## config.mk

```make
export PLATFORM = asap7
export DESIGN_NAME = mem_arbiter_flat
export DESIGN_NICKNAME = d
export VERILOG_FILES = /design/src/rtl/mem_ctrl_pkg.sv /design/src/rtl/mem_arbiter_if.sv /design/src/rtl/mem_arbiter_rr.sv /design/src/rtl/mem_arbiter.sv /design/src/flat_wrapper.sv
export SDC_FILE = /design/constraint.sdc
export NUM_CORES = 1
export LEC_CHECK = 0
export ABC_AREA = 1
export BUFFER_PORTS_ARGS = -buffer_cell BUFx4_ASAP7_75t_R
export CORE_ASPECT_RATIO = 1.4
export CORE_MARGIN = 2
export CORE_UTILIZATION = 53
export CORNER = TC
export DETAILED_ROUTE_END_ITERATION = 7
export PLACE_DENSITY = 0.86
export RECOVER_POWER = 25
export SLEW_MARGIN = 10
export SYNTH_ARGS = -nofsm -noshare
export SYNTH_HDL_FRONTEND = slang
export SYNTH_HIERARCHICAL = 1
export SYNTH_MINIMUM_KEEP_SIZE = 0
export SYNTH_SLANG_ARGS = --single-unit
```

## constraint.sdc

```tcl
# times in ps, capacitances in fF
create_clock -name clk -period 440 [get_ports clk]
set_input_delay 88 -clock clk [delete_from_list [all_inputs] [get_ports clk]]
set_output_delay 88 -clock clk [all_outputs]
set_load 1 [all_outputs]
```

## src/rtl/mem_ctrl_pkg.sv

```systemverilog
// rtl/mem_ctrl_pkg.sv - shared widths, FSM states and command record for the memory arbiter
package mem_ctrl_pkg;

    localparam int ADDR_W = 5;
    localparam int DATA_W = 8;

    typedef enum logic [1:0] {
        IDLE,
        ISSUE,
        WAIT_RD,
        RESP
    } arb_state_e;

    typedef struct packed {
        logic              we;
        logic [ADDR_W-1:0] addr;
        logic [DATA_W-1:0] wdata;
    } mem_cmd_t;

endpackage

```

## src/rtl/mem_arbiter_if.sv

```systemverilog
// rtl/mem_arbiter_if.sv - requester handshake and memory-side bus bundle
interface mem_arbiter_if #(
    parameter int NUM_REQ = 4
);
    import mem_ctrl_pkg::*;

    logic [NUM_REQ-1:0]        req_valid;
    logic [NUM_REQ-1:0]        req_we;
    logic [NUM_REQ*ADDR_W-1:0] req_addr;
    logic [NUM_REQ*DATA_W-1:0] req_wdata;
    logic [NUM_REQ-1:0]        req_ready;
    logic [NUM_REQ-1:0]        rsp_valid;
    logic [DATA_W-1:0]         rsp_rdata;
    logic                      mem_read;
    logic                      mem_write;
    logic [ADDR_W-1:0]         mem_addr;
    logic [DATA_W-1:0]         mem_data_in;
    logic [DATA_W-1:0]         mem_data_out;

    // Arbiter side: accepts requests, drives the memory
    modport slave (
        input  req_valid, req_we, req_addr, req_wdata, mem_data_out,
        output req_ready, rsp_valid, rsp_rdata,
               mem_read, mem_write, mem_addr, mem_data_in
    );

    // Environment side: requesters plus the memory itself
    modport master (
        output req_valid, req_we, req_addr, req_wdata, mem_data_out,
        input  req_ready, rsp_valid, rsp_rdata,
               mem_read, mem_write, mem_addr, mem_data_in
    );

endinterface

```

## src/rtl/mem_arbiter_rr.sv

```systemverilog
// rtl/mem_arbiter_rr.sv - combinational round-robin winner select
module rr_arbiter #(
    parameter int NUM_REQ = 4,
    parameter int IDW     = (NUM_REQ > 1) ? $clog2(NUM_REQ) : 1
) (
    input  logic [NUM_REQ-1:0] req_valid,
    input  logic [IDW-1:0]     rr_ptr,
    output logic [NUM_REQ-1:0] grant,
    output logic [IDW-1:0]     grant_id,
    output logic               grant_any
);

    // One extra bit holds ptr+offset before the wrap back into 0..NUM_REQ-1
    localparam logic [IDW:0] N_W = (IDW+1)'(NUM_REQ);

    logic [IDW:0]   sum;
    logic [IDW-1:0] idx;

    // Scan from rr_ptr upward with wrap; first valid requester wins
    always_comb begin
        grant     = '0;
        grant_id  = '0;
        grant_any = 1'b0;
        sum       = '0;
        idx       = '0;
        for (int k = 0; k < NUM_REQ; k++) begin
            sum = {1'b0, rr_ptr} + (IDW+1)'(k);
            if (sum >= N_W) begin
                sum = sum - N_W;
            end
            idx = sum[IDW-1:0];
            if (!grant_any && req_valid[idx]) begin
                grant_any   = 1'b1;
                grant[idx]  = 1'b1;
                grant_id    = idx;
            end
        end
    end

endmodule

```

## src/rtl/mem_arbiter.sv

```systemverilog
// rtl/mem_arbiter.sv - round-robin single-outstanding access sequencer for the 32x8 memory
module mem_arbiter
    import mem_ctrl_pkg::*;
#(
    parameter int NUM_REQ    = 4,
    parameter int MEM_RD_LAT = 1
) (
    input  logic          clk,
    input  logic          reset,
    mem_arbiter_if.slave  bus,
    output logic          busy
);

    localparam int IDW = (NUM_REQ > 1) ? $clog2(NUM_REQ) : 1;
    // Wait counter preload: WAIT_RD lasts MEM_RD_LAT cycles
    localparam logic [2:0] LAT_M1 = 3'(MEM_RD_LAT - 1);

    arb_state_e          state;
    arb_state_e          state_nx;
    mem_cmd_t            cmd;
    logic [IDW-1:0]      cmd_id;
    logic [IDW-1:0]      rr_ptr;
    logic [2:0]          wait_cnt;
    logic [DATA_W-1:0]   rsp_rdata_q;

    logic [NUM_REQ-1:0]  grant;
    logic [IDW-1:0]      grant_id;
    logic                grant_any;

    logic                sel_we;
    logic [ADDR_W-1:0]   sel_addr;
    logic [DATA_W-1:0]   sel_wdata;

    rr_arbiter #(
        .NUM_REQ (NUM_REQ),
        .IDW     (IDW)
    ) u_rr (
        .req_valid (bus.req_valid),
        .rr_ptr    (rr_ptr),
        .grant     (grant),
        .grant_id  (grant_id),
        .grant_any (grant_any)
    );

    // Pick the winning requester's command fields out of the flat buses
    always_comb begin
        sel_we    = 1'b0;
        sel_addr  = '0;
        sel_wdata = '0;
        for (int i = 0; i < NUM_REQ; i++) begin
            if (grant[i]) begin
                sel_we    = bus.req_we[i];
                sel_addr  = bus.req_addr[i*ADDR_W +: ADDR_W];
                sel_wdata = bus.req_wdata[i*DATA_W +: DATA_W];
            end
        end
    end

    // State register; reset aborts any access in flight
    always_ff @(posedge clk) begin
        if (reset) begin
            state <= IDLE;
        end else begin
            state <= state_nx;
        end
    end

    // Next state and all bus outputs, decoded from the current state
    always_comb begin
        state_nx        = state;
        bus.req_ready   = '0;
        bus.rsp_valid   = '0;
        bus.mem_read    = 1'b0;
        bus.mem_write   = 1'b0;
        bus.mem_addr    = cmd.addr;
        bus.mem_data_in = cmd.wdata;
        bus.rsp_rdata   = rsp_rdata_q;
        busy            = (state != IDLE);
        case (state)
            IDLE: begin
                bus.req_ready = grant;
                if (grant_any) begin
                    state_nx = ISSUE;
                end
            end
            ISSUE: begin
                bus.mem_write = cmd.we;
                bus.mem_read  = !cmd.we;
                state_nx      = cmd.we ? IDLE : WAIT_RD;
            end
            WAIT_RD: begin
                if (wait_cnt == 3'd0) begin
                    state_nx = RESP;
                end
            end
            RESP: begin
                for (int i = 0; i < NUM_REQ; i++) begin
                    bus.rsp_valid[i] = (IDW'(i) == cmd_id);
                end
                state_nx = IDLE;
            end
            default: begin
                state_nx = IDLE;
            end
        endcase
    end

    // Command latch, fairness pointer, read-latency counter and response data
    always_ff @(posedge clk) begin
        if (reset) begin
            cmd         <= '0;
            cmd_id      <= '0;
            rr_ptr      <= '0;
            wait_cnt    <= '0;
            rsp_rdata_q <= '0;
        end else begin
            if (state == IDLE && grant_any) begin
                cmd.we    <= sel_we;
                cmd.addr  <= sel_addr;
                cmd.wdata <= sel_wdata;
                cmd_id    <= grant_id;
                rr_ptr    <= (grant_id == IDW'(NUM_REQ - 1)) ? '0 : grant_id + 1'b1;
            end
            if (state == ISSUE) begin
                wait_cnt <= LAT_M1;
            end else if (state == WAIT_RD && wait_cnt != 3'd0) begin
                wait_cnt <= wait_cnt - 3'd1;
            end
            if (state == WAIT_RD && wait_cnt == 3'd0) begin
                rsp_rdata_q <= bus.mem_data_out;
            end
        end
    end

endmodule

```

## src/flat_wrapper.sv

```systemverilog
// flat-port wrapper written by rule: the top's interface ports become plain ports
module mem_arbiter_flat import mem_ctrl_pkg::*;
#(
    parameter int NUM_REQ    = 4,
    parameter int MEM_RD_LAT = 1
)
  (clk, reset, busy, bus_req_valid, bus_req_we, bus_req_addr, bus_req_wdata, bus_mem_data_out, bus_req_ready, bus_rsp_valid, bus_rsp_rdata, bus_mem_read, bus_mem_write, bus_mem_addr, bus_mem_data_in);
  mem_arbiter_if #(.NUM_REQ(NUM_REQ)) bus_i ();
  input  logic clk;
  input  logic reset;
  output logic busy;
  input wire logic [$bits(bus_i.req_valid)-1:0] bus_req_valid;
  input wire logic [$bits(bus_i.req_we)-1:0] bus_req_we;
  input wire logic [$bits(bus_i.req_addr)-1:0] bus_req_addr;
  input wire logic [$bits(bus_i.req_wdata)-1:0] bus_req_wdata;
  input wire logic [$bits(bus_i.mem_data_out)-1:0] bus_mem_data_out;
  output wire logic [$bits(bus_i.req_ready)-1:0] bus_req_ready;
  output wire logic [$bits(bus_i.rsp_valid)-1:0] bus_rsp_valid;
  output wire logic [$bits(bus_i.rsp_rdata)-1:0] bus_rsp_rdata;
  output wire logic [$bits(bus_i.mem_read)-1:0] bus_mem_read;
  output wire logic [$bits(bus_i.mem_write)-1:0] bus_mem_write;
  output wire logic [$bits(bus_i.mem_addr)-1:0] bus_mem_addr;
  output wire logic [$bits(bus_i.mem_data_in)-1:0] bus_mem_data_in;
  assign bus_i.req_valid = bus_req_valid;
  assign bus_i.req_we = bus_req_we;
  assign bus_i.req_addr = bus_req_addr;
  assign bus_i.req_wdata = bus_req_wdata;
  assign bus_i.mem_data_out = bus_mem_data_out;
  assign bus_req_ready = bus_i.req_ready;
  assign bus_rsp_valid = bus_i.rsp_valid;
  assign bus_rsp_rdata = bus_i.rsp_rdata;
  assign bus_mem_read = bus_i.mem_read;
  assign bus_mem_write = bus_i.mem_write;
  assign bus_mem_addr = bus_i.mem_addr;
  assign bus_mem_data_in = bus_i.mem_data_in;
  mem_arbiter #(.NUM_REQ(NUM_REQ), .MEM_RD_LAT(MEM_RD_LAT)) u_core (.clk(clk), .reset(reset), .bus(bus_i), .busy(busy));
endmodule
```

### Yosys cells after proc, flatten, opt, wreduce, memory -nomap -nowiden

Index checks and enable logic that the tools add are counted.

* multiplexer cells: 53
* reductions and logical operators: 21
* add/sub/neg operators: 9
* order comparisons: 12
* bitwise operators: 3
* eq/ne operators: 9

Operators by type and width (number)
* 8-bit 2-to-1 mux: 4
* 2-bit 2-to-1 mux: 12
* 4-bit 2-to-1 mux: 6
* 5-bit 2-to-1 mux: 4
* 1-bit 2-to-1 mux: 18
* 2-bit by 3-bit < comparator with 1-bit output (second input constant): 4
* 4-bit bitwise OR: 3
* 1-bit logical AND: 10
* 3-bit >= comparator (second input constant): 3
* 1-bit binary-select mux with 2-bit select: 4
* 1-bit demux with 2-bit select: 4
* 2-bit by 1-bit >= comparator with 1-bit output (second input constant): 4
* 2-bit case mux with 4 select lines: 1
* 2-bit by 1-bit subtractor with 2-bit output (second input constant): 4
* 2-bit by 2-bit adder with 3-bit output (second input constant): 2
* 2-bit == test (second input constant): 3
* 2-bit == test (first input constant): 2
* 1-bit zero test: 4
* 2-bit zero test: 2
* 2-bit by 1-bit != test with 1-bit output (second input constant): 2
* 2-bit by 1-bit adder with 3-bit output (second input constant): 1
* 2-bit by 3-bit >= comparator with 1-bit output (second input constant): 1
* 3-bit zero test: 1
* 3-bit nonzero test: 1
* other kinds (7): 7

* output and inout port bits: 32
* register bits after elaboration: 31
* input port bits: 70
* word-level logic and storage cells: 115

### Logic depth before layout (Yosys ltp)

Gate-level depths: netlist of run 1.

* depth in word-level cells: 18
* gate-level depth with buffers: 16
* gate-level depth less buffers: 13

### Modules after synthesis

Netlist of run 1, hierarchy kept.

By module, submodules not included
* mem_arbiter: area an instance 33.461 um^2, instances 1, cells each 282, seq. area each 9.040 um^2
* rr_arbiter: area an instance 8.077 um^2, instances 1, cells each 75, seq. area each 0.000 um^2

### Worst setup path before layout of run 1

Ideal clock, no wire load.

* kind: register to output
* start point: reg u_core.rr_ptr[1]
* end point: out bus_req_ready[2]
* cell stages (with the launch flop): 13
* data arrival time: 340.2 ps
* required time: 352.0 ps
* path slack: 11.8 ps
* buffers on the path: 3
* cell sequence: DFFHQNx1 > INVx1 > BUFx6f > INVx1 > AOI21x1 > NAND2x1 > OAI21x1 > INVx2 > NAND3x1 > NAND3x1 > BUFx3 > BUFx2 > AND3x1

* longest elaborated chain between the ends: 15
* elaborated cells on any way between the ends: 60
* those cells by class: add/sub: 7; order compare: 12; mux: 28; bitwise: 3; reduce/logical: 10

RTL lines
* from (decl): RTL line mem_arbiter.sv:22 `logic [IDW-1:0] rr_ptr;`
* from (signal assigned): RTL line mem_arbiter.sv:122 `rr_ptr <= (grant_id == IDW'(NUM_REQ - 1)) ? '0 : grant_id + 1'b1;`
* parallel branches: the longest is 13 deep, another holds 2-bit by 1-bit adder with 3-bit output
* 4-bit 2-to-1 mux *: RTL line mem_arbiter_rr.sv:32 `if (!grant_any && req_valid[idx]) begin`
* via u_core.grant[2]: RTL line mem_arbiter.sv:26 `logic [NUM_REQ-1:0] grant;`
* 4-bit 2-to-1 mux *: RTL line mem_arbiter.sv:79 `case (state)`
* to (decl): RTL line flat_wrapper.sv:17 `output wire logic [$bits(bus_i.req_ready)-1:0] bus_req_ready;`

Mark *: on every way through the listed nets, which the timed path passes. The select of a mux whose other input is x is not followed.

### Final worst setup path of run 1

* start point: reg u_core.rr_ptr[0]
* end point: out bus_req_ready[0]

Same word-level chain as after synthesis.

==> results of run 1 <==
-- stage by stage --
stage                     hold WS [ps]  cell area (µm²)
final                             51.9             53.3
after global routing              52.8             53.3
after CTS                         52.5             52.5
after detailed placement          53.1             51.3
after global placement            52.7             51.3
after floorplan                   51.4             41.5
-- where the power goes --
part           internal (mW)  leakage (nW)  switching (mW)
clock network         0.0220         0.682          0.0275
logic                  0.238          39.0           0.345
registers              0.130          6.94          0.0224
total                  0.390          46.6           0.395
-- area by class of cell --
type                    instances  area, µm²  share of cell area (%)
repair buffers                125       12.5                    23.4
well taps                      76       2.22                    4.16
inverters                      45       2.20                    4.13
flip-flops and latches         31       9.04                    16.9
clock buffers                   8      0.671                    1.26
multi-input cells             244       26.7                    50.1
-- sequential cells by signal, summed over array words and instances (netlist names) --
register	cells
u_core/bus.rsp_rdata	8
u_core/rr_ptr	2
u_core/wait_cnt	3
u_core/state	2
u_core/cmd	1
u_core/bus.mem_data_in	8
u_core/bus.mem_addr	5
u_core/cmd_id	2
-- what timing repair did --
item / in CTS / in global routing
setup endpoints to repair: 4 / 18
gates cloned: 0 / 1
pin swaps: 2 / 17
gates resized for setup: 1 / 7
setup buffers: 6 / 8
-- critical path, cell delays in order (launching register included) --
cell      delay, ps
DFFHQNx1         62
INVx2            26
BUFx6f           26
AOI21x1          13
NAND2x1          22
OAI21x1          25
INVx2            27
NAND3x1          16
NAND3x1          26
AND3x1           29
BUFx4f           19
-- synth_stat cells, types with 2 or more instances --
| cell | instances | area [µm²] |
|---|---|---|
| AO21x1 | 18 | 1.57 |
| XOR2x2 | 2 | 0.321 |
| BUFx12f | 2 | 0.525 |
| AND2x2 | 5 | 0.437 |
| NAND3x1 | 28 | 4.49 |
| INVx2 | 2 | 0.117 |
| XNOR2x2 | 2 | 0.321 |
| NAND2x1 | 16 | 1.40 |
| DFFHQNx1 | 31 | 9.04 |
| OAI21x1 | 28 | 3.27 |
| BUFx2 | 20 | 1.46 |
| INVx1 | 38 | 1.66 |
| NOR2x1 | 58 | 5.07 |
| NAND2x2 | 2 | 0.292 |
| AOI21x1 | 60 | 7.00 |
| BUFx3 | 9 | 0.787 |
| BUFx6f | 5 | 0.729 |
| AND3x1 | 14 | 1.22 |
| INVx3 | 4 | 0.292 |
| OA21x2 | 4 | 0.408 |
-- placed cells by master (no fill, tap or decap), types with 2 or more instances in the layout --
cell type,netlist,layout
BUFx2,20,7
INVx2,2,2
AND3x1,14,14
XNOR2x2,2,2
BUFx4f,1,5
OAI21x1,28,28
AND2x2,5,5
INVx4,1,2
AOI21x1,60,60
NOR2x1,58,57
INVx3,4,4
BUFx4,0,97
INVx1,38,37
DFFHQNx1,31,31
XOR2x2,2,2
AO21x1,18,18
OA21x2,4,4
NAND2x1,16,17
NAND3x1,28,28
BUFx3,9,23
-- worst max path at each step --
stage	startpoint	end
floorplan	u_core/rr_ptr[1]$_SDFFE_PP0P_	bus_req_ready[2]
global placement	bus_req_valid[2]	u_core/bus.mem_data_in[0]$_SDFFE_PP0P_
detailed placement	bus_req_valid[2]	u_core/bus.mem_data_in[1]$_SDFFE_PP0P_
CTS	u_core/rr_ptr[0]$_SDFFE_PP0P_	bus_req_ready[0]
global route	u_core/rr_ptr[0]$_SDFFE_PP0P_	bus_req_ready[0]
finish	u_core/rr_ptr[0]$_SDFFE_PP0P_	bus_req_ready[0]
-- cells by family (layout without fill, tap and decap cells) --
group / Yosys count / after routing
flip-flops: 31 / 31
AND/OR/NAND/NOR: 129 / 129
AO/OA/AOI/OAI: 111 / 111
buffers and inverters: 82 / 178
XOR/XNOR: 4 / 4
-- routing by layer --
layer / global-route usage (%) / up-vias / share of wire (%)
M4: 1.94 / 68 / 6.7
M5: 4.24 / 0 / 9.4
M3: 15.9 / 202 / 51
M2: 13.2 / 1723 / 33
M6: 0 / 0 / 0
M7: 0 / - / 0
M1: - / 1338 / -
==> summary.md, run 1 <==
The run finished with clean final reports. The worst-case IR drop observed on VDD is 4090 µV. The total inserted antenna cells came out at 0. Setup repair after global routing could not meet its margin everywhere. The die covers 166 µm². Counting flops and latches in the post-synthesis netlist gives 31. Across the run, the number of max-cap violations was 0. The detailed router's first-iteration violation count was 96; the buffer levels on the longest clock path was 2. The count of buffers added on input and output ports is 101.

Cell leakage power: 46.6 nW. The post-synthesis share of cell area spent on full adders, half adders and majority gates is 0%. H-tree depth: 2. The tools report the total negative slack for setup checks as 0 ps.

In this run the worst hold path is classified as reg2reg. The tools report the kind of start point of the critical path as a register. After detailed routing, the average wire length per cell comes to 1.94 µm.

After detailed routing, the number of remaining DRC violations is 0. Of the cells placed in the final design, the portion with a size suffix greater than 1 is 35.1%. Including well taps, the total number of placed cells is 506.

Of all flip-flops after synthesis, the portion carrying an async set or reset was 0%. Detailed placement ended at an HPWL of 865 µm. The initialized floorplan defines 38 standard-cell rows.

The region available for standard cell placement spans 75.9 µm². The first global-routing pass estimated 1570 µm of wire. The finished layout holds 529 standard cells, fillers aside. The routed design uses 69 µm of M4 wire.

The routed via count divided by cell count is 6.30. The number of nets in the synthesized netlist is 427. Of the total synthesized cell area, the portion taken by XOR and XNOR cells is 1.54%. The count of hold-fix buffers inserted at cts is 0, and the total CTS buffers is 5. Layout overhead on the synthesized area: 28.4%. The tools report the total number of clock tree sinks as 31. The synthesized instance count was 357. In the final routing, the length of wire on M2 measures 337 µm. For this block, the routed nets add up to 1030 µm of wire.

Setup violations remaining at the end of the flow were counted as 0. The critical setup path kind was reg2out. The element type at the critical path end was an output pin. Entering global routing, the biggest net connects 19 pins. Fraction of the core area covered by cells at the end of the flow: 70.3%.

Timing analysis after detailed placement gives a worst setup slack of 9.30 ps. Global routing consumed, over all layers together, 7.28% of the routing resources. The simple-gate share of the synthesized area was 32.9%; the initial core utilization was 54.7%.

The maximum clock frequency is 2320 MHz. For the worst setup path, the data arrival time is 344 ps. By area, the combinational part of the netlist is dominated by simple AND/OR/NAND/NOR gates. At the pin with the least slew margin, the transition time is 139 ps. The run gives 0 as the count of pins over their slew limit. The path depth of the worst reg2reg path is 14.

The run gives 4 as the first-pass iteration count of the detailed router. The most used flip-flop cell after synthesis is DFFHQNx1. Of the synthesized area, sequential elements account for 21.8%. The startpoint identified for the worst register-to-register timing path is u_core/rr_ptr[0]$_SDFFE_PP0P_. The tools report the number of global-route vias before repair as 3,149. The library cell used as clock root buffer is BUFx2. The worst-case register-to-register setup slack was 17 ps. A synthesized cell averages 0.116 µm². The synthesized netlist devotes 29.9% of its cell area to compound gates.

In this run the most critical hold path is launched from u_core/bus.rsp_rdata[1]$_SDFFE_PP0P_. The path with the worst hold slack has its endpoint at u_core/bus.rsp_rdata[1]$_SDFFE_PP0P_. The worst path needs 432 ps of the cycle, external delays included.

The worst hold path stage count works out to 1. TritonCTS built the clock tree. The width of the die was 11.5 µm. At the worst endpoint, the required time is 352 ps. The total of fill cells in the finished design was 420. In this run the vertical extent of the chip is 14.5 µm. The net count of the finished layout is 522. The hold violation total from the final report was 0; the detailed-route via count was 3,331.

The critical register-to-register path endpoint is u_core/bus.mem_data_in[0]$_SDFFE_PP0P_. Power spread over the standard cell area amounts to 14,700 nW/µm². After global routing the overflow that remains totals 0.

Routability-driven placement finished with a final weighted congestion of 0.568. The cell area that synthesis handed to floorplanning was 41.5 µm². The worst pin sits at a relative slew slack of 56.6%.

The top fanout value on the critical path is 6, and the M3 wirelength from detailed routing is 523 µm. Dividing the final minimum period by the clock period gives 98.1%. The final worst clock skew was 3.45 ps; the worst path setup slack after routing was 8.33 ps. The clock transition time at the flip-flop clock pins of the worst setup and hold paths was 29 ps; the overall power consumption was 0.785 mW. The number of routed nets with antenna violations is 0, and the total of warnings raised by yosys is 34. 102 I/O pins were placed.

The number of unique standard cell types used by synthesis came out at 29. The clock latency at the later pin of the worst-skew pair is 49 ps.
(Power assumes the default switching activity.)
==> run 2: changes to the inputs <==
--- a/config.mk
+++ b/config.mk
@@ -14,6 +14,7 @@
 export DETAILED_ROUTE_END_ITERATION = 7
 export PLACE_DENSITY = 0.86
 export RECOVER_POWER = 25
+export SETUP_SLACK_MARGIN = 20.0
 export SLEW_MARGIN = 10
 export SYNTH_ARGS = -nofsm -noshare
 export SYNTH_HDL_FRONTEND = slang
==> run 2 against run 1 <==
  * Via count grew 2.9%
  * Critical path depth stayed put
  * Clock power rose by 2%
  * Critical endpoint is now bus_req_ready[1]
  * Largest power group unchanged
==> summary.md, run 2 (same netlist as run 1, synthesis figures left out) <==
The flow ran to the end, and the final reports show no timing, DRC or antenna violations. The width of the die was 11.5 µm (unchanged); the hold violation total from the final report was 0 (unchanged). The sequential standard cell area was 9.04 µm² (unchanged). In this run the worst setup path begins at u_core/rr_ptr[0]$_SDFFE_PP0P_.

The startpoint identified for the worst register-to-register timing path is u_core/rr_ptr[0]$_SDFFE_PP0P_. The total of fill cells in the finished design is 393 (-6.4%). For the detailed-route DRC error count, the log shows 0 (unchanged). The M2 wire length came out at 350 µm (+3.9%). Compared with the post-synthesis result, the final layout area differs by 32.3%.

STA classifies the critical path startpoint as a register. The final weighted congestion in routability-driven placement was 0.585 (+3.0%); the final worst clock skew was 4.27 ps (+0.820 ps). Count of input and output buffers: 101 (unchanged). The maximum clock frequency came out at 2310 MHz (-0.22%). The slew of the pin with the lowest slew margin is 140 ps (+1.45 ps). The number of top-level pins came out at 102 (unchanged). STA classifies the critical path endpoint as an output pin. The clock transition time at the flip-flop clock pins of the worst setup and hold paths was 30 ps (about the same). Cell leakage power: 48.8 nW (+4.8%).

The library cell used most frequently in the layout, excluding fill and tap cells, is BUFx4. The initial core utilization is 54.7% (unchanged). The areal power density over the cells was 15,200 nW/µm² (+3.5%). The fraction of final layout cells sized beyond drive strength 1 was 39.1% (+4.0 points). Worst-case register-to-register setup slack: 14 ps (-3 ps). Total CTS buffers: 5 (unchanged). The M3 wirelength from detailed routing came out at 564 µm (+7.8%). The logs give 75.9 µm² (unchanged) for the core footprint and 4800 µV (+17%) for the worst IR drop on VDD. Global-route usage over all layers: 7.62% (+0.34 points). The top fanout value on the critical path works out to 5 (-1).

The post-layout net count came out at 527 (+0.96%). Path depth of the worst reg2reg path: 16 (+2). Leaving out fill and tap cells, the most frequent cells in the layout are BUFx4, AOI21x1, NOR2x1, INVx1, DFFHQNx1. The number of routed nets with antenna violations was 0 (unchanged); the number of max-capacitance violations reported was 0 (unchanged).

The final critical path time including I/O delays and setup works out to 433 ps (+0.943 ps). The run gives 0 (unchanged) as the count of hold-fix buffers inserted at cts. The run gives 0 (unchanged) as the global route total overflow. The length of routed M4 wiring was 66 µm (-4.3%); the standard-cell row count was 38 (unchanged). The tools report the final cell count without fillers as 534 (+0.95%).

The clock latency at the later pin of the worst-skew pair is 50 ps (about the same), and the pin count of the biggest net entering global routing is 19 (unchanged). The data required time at the worst endpoint came out at 352 ps (about the same). Library cell used as clock root buffer: BUFx2. The path class of the tightest hold or removal check is reg2reg. The run gives 3,309 (+5.1%) as the number of global-route vias before repair. The critical register-to-register path endpoint was u_core/bus.mem_data_in[3]$_SDFFE_PP0P_. Number of placed cells counting well taps: 505 (-0.20%).

The worst endpoint data arrival time is 345 ps (about the same), and the first-pass iteration count of the detailed router is 4 (unchanged). The routed via count divided by cell count works out to 6.42 (+1.9%). The H-tree depth came out at 2 (unchanged). TritonCTS built the clock tree.

The die footprint was 166 µm² (unchanged). The number of setup violations in the final report was 0 (unchanged). The detailed router's first-iteration violation count was 73 (-24%). Setup repair after global routing could not meet its margin everywhere.

The total inserted antenna cells was 0 (unchanged); the overall power consumption was 0.837 mW (+6.7%). The tools report the area of combinational cells with multiple inputs as 27.6 µm² (+3.3%). The run gives 56.1% (-0.45 points) as the relative slew slack.

The launch point of the worst hold path was u_core/bus.rsp_rdata[5]$_SDFFE_PP0P_. The portion of the clock cycle consumed by the worst path in the final layout is 98.3% (+0.21 points), and the first-pass GRT wire length is 1650 µm (+5.5%). The half-perimeter wire length after detailed placement was 851 µm (-1.6%). The critical setup path kind is reg2out. The chip height works out to 14.5 µm (unchanged). The run gives 3.81 ps (-5.49 ps) as the worst setup slack after placement. The buffer levels on the longest clock path is 2 (unchanged), and the detailed-route via count is 3,427 (+2.9%). The logs give 0 (unchanged) for the count of pins over their slew limit and 1080 µm (+4.6%) for the total length of routed wires. The worst path setup slack after routing came out at 7.39 ps (-0.943 ps). The total number of clock tree sinks is 31 (unchanged), and the per-cell routed wire length is 2.01 µm (+3.6%). Following the worst setup path forward leads to its endpoint at bus_req_ready[1].
run 2: cell count changes in the layout (fill, tap and decap cells not counted), moves of 2 or more:
cell    previous run  this run
INVx8              0         2
NOR2x2             1        15
INVx3              4         2
NOR2x1            57        43
BUFx6f             1         3
INVx5              0         2
BUFx3             23        25
run 2: where the power goes:
group	leakage (nW)	switching, mW	total (mW)	internal (mW)
combinational	41.2	0.376	0.634	0.258
clock	0.682	0.0284	0.0504	0.0220
sequential	6.94	0.0228	0.153	0.130
total	48.8	0.428	0.837	0.410
run 2: critical path, stage by stage, from the launching register on:
cell	delay, ps
DFFHQNx1	65
INVx3	23
BUFx6f	24
AOI21x1	15
NAND2x1	22
OAI21x1	26
OAI21x1	30
NAND2x1	16
NAND3x1	23
AND3x1	29
BUFx4f	19
run 2: final cells by class:
type	count	area share, %
repair buffers	129	23.6
inverters	45	4.24
flip-flops and latches	31	16.4
repair inverters	1	0.265
multi-input cells	244	50.2
clock buffers	8	1.22
well taps	76	4.03
run 2: layer usage:
metal / track usage, % / share of wire, % / vias up
M1: - / - / 1348
M7: 0 / 0 / -
M4: 2.08 / 6.1 / 68
M3: 16.5 / 52 / 176
M5: 4.17 / 8.7 / 0
M6: 0 / 0 / 0
M2: 14.2 / 33 / 1835
run 2: how the worst min path moves through the flow:
stage,to,slack [ps],depth (start not counted)
floorplan,u_core/bus.rsp_rdata[0]$_SDFFE_PP0P_,51,1
global placement,u_core/bus.rsp_rdata[1]$_SDFFE_PP0P_,53,1
detailed placement,u_core/bus.rsp_rdata[5]$_SDFFE_PP0P_,53,1
CTS,u_core/bus.rsp_rdata[5]$_SDFFE_PP0P_,53,1
global route,u_core/bus.rsp_rdata[2]$_SDFFE_PP0P_,54,1
finish,u_core/bus.rsp_rdata[5]$_SDFFE_PP0P_,52,1
run 2: timing repair:
item,4_1_cts,5_1_grt
setup endpoints to repair,18,19
setup buffers,14,5
pin swaps,19,13
gates resized for setup,11,28
cloned,1,1
run 2: per-stage QoR:
stage / hold WS [ps] / area (µm²) / util [%] / TNS (ps)
after floorplan: 51.4 / 41.6 / - / 0
after global placement: 52.7 / 51.2 / 67.5 / 0
after detailed placement: 53.2 / 51.2 / 67.5 / 0
after CTS: 52.5 / 53.4 / 70.4 / 0
after global routing: 54.3 / 55.0 / 72.4 / -6.50
final: 52.1 / 55.0 / 72.4 / 0
==> run 3: changes to the inputs <==
--- a/config.mk
+++ b/config.mk
@@ -6,13 +6,13 @@
 export NUM_CORES = 1
 export LEC_CHECK = 0
 export ABC_AREA = 1
-export BUFFER_PORTS_ARGS = -buffer_cell BUFx4_ASAP7_75t_R
 export CORE_ASPECT_RATIO = 1.4
 export CORE_MARGIN = 2
-export CORE_UTILIZATION = 53
+export CORE_UTILIZATION = 55
 export CORNER = TC
 export DETAILED_ROUTE_END_ITERATION = 7
-export PLACE_DENSITY = 0.86
+export DONT_BUFFER_PORTS = 1
+export PLACE_DENSITY = 0.76
 export RECOVER_POWER = 25
 export SETUP_SLACK_MARGIN = 20.0
 export SLEW_MARGIN = 10
==> run 3 against run 2 <==
  * Highest routed layer unchanged
  * First-iteration DRC count fell by 21%
  * Critical endpoint unchanged
  * Sequential power barely moved
  * Largest cell class unchanged
  * Critical path type unchanged
  * Total power fell by 11%
  * Register-to-register slack improved by 29 ps
  * Maximum frequency rose by 2.9%
  * Sequential cell count did not move
  * Die area fell by 2.5%
  * Critical path depth fell by 2
==> summary.md, run 3 (same netlist as run 1, synthesis figures left out) <==
The worst-case register-to-register setup slack was 44 ps (+29 ps). The chip height is 14.3 µm (-1.3%), and the overall power consumption is 0.749 mW (-11%). For the cell leakage power, the log shows 34.0 nW (-30%). The top fanout value on the critical path was 5 (unchanged); the total CTS buffers was 5 (unchanged). The run gives 43.9 µm² (-20%) as the cell area after layout. The run gives 31 (unchanged) as the total number of clock tree sinks. The detailed router's first-iteration violation count was 58 (-21%); the fraction of final layout cells sized beyond drive strength 1 was 18.6% (-20 points). The worst setup path is launched from a register. Element type at the critical path end: an output pin. The class of the worst hold path was in2reg. Length of routed M4 wiring: 72 µm (+9.1%). The width of the die was 11.3 µm (-1.2%); the final weighted congestion in routability-driven placement was 0.556 (-4.8%).

The number of setup violations in the final report is 0 (unchanged), and the number of routed nets with antenna violations is 0 (unchanged). The core footprint is 72.8 µm² (-4.1%). The run finished with clean final reports.

The library cells used most frequently in the layout, excluding fill and tap cells, are AOI21x1, NOR2x1, INVx1, DFFHQNx1. Path depth of the worst reg2reg path: 14 (-2). The run gives 472 µm (-16%) as the M3 wirelength from detailed routing. The tools report the total negative slack for setup checks as 0 ps (unchanged). The standard-cell row count was 37 (-2.6%); the layout overhead on the synthesized area was 5.62%. The final worst clock skew is 4.51 ps (+0.236 ps).

The routed via count divided by cell count was 6.57 (+2.4%). Critical setup path kind: reg2out. The slew of the pin with the lowest slew margin works out to 135 ps (-5.40 ps).

The tools report the hold violation total from the final report as 0 (unchanged). Final critical path time including I/O delays and setup: 420 ps (-12.2 ps). The total inserted antenna cells was 0 (unchanged). The detailed-route DRC error count was 0 (unchanged). TritonCTS built the clock tree. The tools report the data required time at the worst endpoint as 352 ps (about the same). In this run the most critical hold path is launched from reset.

The worst hold path stage count was 1 (unchanged). The tools report the post-layout net count as 429 (-19%). For the total cell area at the placement stage, the log shows 40.9 µm² (-20%). The tools report the library cell used as clock root buffer as BUFx2. The critical register-to-register path endpoint is u_core/bus.mem_data_in[1]$_SDFFE_PP0P_.

The tools report the global-route usage over all layers as 6.87% (-0.75 points). The tools report the count of pins over their slew limit as 0 (unchanged). The number of global-route vias before repair was 2,873 (-13%).

The die footprint was 162 µm² (-2.5%). The worst reg2reg path startpoint was u_core/rr_ptr[0]$_SDFFE_PP0P_. For hold timing, the worst endpoint is u_core/state[0]$_SDFFE_PP0P_. Number of top-level pins: 102 (unchanged). The clock transition time at the flip-flop clock pins of the worst setup and hold paths came out at 32 ps (about the same). Half-perimeter wire length after detailed placement: 763 µm (-10%).

The count of input and output buffers is 0 (-100%), and the H-tree depth is 2 (unchanged). For the maximum clock frequency, the log shows 2380 MHz (+2.9%). The portion of the clock cycle consumed by the worst path in the final layout came out at 95.5% (-2.8 points). Setup repair after global routing could not meet its margin everywhere. The tools report the M2 wire length as 285 µm (-19%). The library cell used most frequently in the layout, excluding fill and tap cells, is AOI21x1. The worst endpoint data arrival time is 332 ps (-12 ps), and the worst IR drop on VDD is 4470 µV (-6.9%). Relative slew slack: 57.8% (+1.7 points).

The buffer levels on the longest clock path was 2 (unchanged). The worst setup slack after placement was 17.1 ps (+13.3 ps); the clock latency at the later pin of the worst-skew pair was 51 ps (about the same). The areal power density over the cells is 17,100 nW/µm² (+12%), and the initial core utilization is 57.0% (+2.3 points).

The tools report the final-layout worst hold slack as 26.9 ps (-25.2 ps). The global route total overflow came out at 0 (unchanged). The logs give 19 (unchanged) for the pin count of the biggest net entering global routing and 0 (unchanged) for the number of max-capacitance violations reported. The per-cell routed wire length came out at 2.15 µm (+6.9%). The tools report the worst path setup slack after routing as 19.6 ps (+12.2 ps).

The run gives 0 (unchanged) as the count of hold-fix buffers inserted at cts. The tools report the detailed-route via count as 2,852 (-17%). The logs give 3 (-1) for the first-pass iteration count of the detailed router and 934 µm (-13%) for the total length of routed wires. The first-pass GRT wire length is 1440 µm (-13%).
==> run 3: cell types whose count changed in the layout (fill, tap and decap cells not counted), sizes merged <==
cell  previous run  this run
INV             46        47
BUF            137        38
==> run 3: how the worst max path moves through the flow <==
stage,cells past startpoint,end,slack [ps],startpoint
detailed placement,13,u_core/bus.mem_data_in[1]$_SDFFE_PP0P_,17,u_core/rr_ptr[0]$_SDFFE_PP0P_
finish,8,bus_req_ready[1],20,u_core/rr_ptr[0]$_SDFFE_PP0P_
floorplan,12,bus_req_ready[2],21,u_core/rr_ptr[1]$_SDFFE_PP0P_
global placement,8,bus_req_ready[3],23,u_core/rr_ptr[0]$_SDFFE_PP0P_
CTS,9,bus_req_ready[1],18,u_core/rr_ptr[0]$_SDFFE_PP0P_
global route,9,bus_req_ready[1],5,u_core/rr_ptr[0]$_SDFFE_PP0P_
==> run 3: worst max-delay path, stage by stage (launching register included) <==
cell and delay (ps):
DFFHQNx1 72, INVx3 26, BUFx3 25, NOR2x1 15
AO21x1 29, OAI21x1 36, NAND3x1 19, NAND3x1 24
AND3x1 33
==> run 3: where the power goes <==
| group | internal, mW | total (mW) | leakage (nW) | switching, mW |
|---|---|---|---|---|
| clock network | 0.0261 | 0.0554 | 0.861 | 0.0293 |
| logic | 0.206 | 0.540 | 26.2 | 0.334 |
| registers | 0.130 | 0.153 | 6.94 | 0.0230 |
==> run 3: final cells by class <==
type | count | area, µm²
fillers | 400 | 29.0
inverters | 45 | 2.25
clock inverters | 1 | 0.0729
clock buffers | 7 | 0.685
repair buffers | 31 | 2.95
multi-input cells | 244 | 26.7
flip-flops and latches | 31 | 9.04
repair inverters | 1 | 0.0583
well taps | 74 | 2.16
==> run 3: per-layer routing <==
layer	GRT usage, %	vias to the layer above	share of wire, %
M5	4.70	0	11
M2	11.9	1481	31
M1	-	1152	-
M3	14.4	143	51
M4	2.43	76	7.7
M7	0	-	0
M6	0	0	0
==> run 3: per-stage QoR <==
step                utilization, %  std cells
floorplan                        -        357
global placement              56.1        403
detailed placement            56.1        403
CTS                           59.6        429
global route                  60.2        434
finish                        60.2        434
==> run 3: repair_timing <==
item                                    CTS  global route
gates resized for setup                   9             2
pin swaps                                16             8
endpoints found under the setup margin   16             4
cloned                                    1             0
setup buffers                            17             5
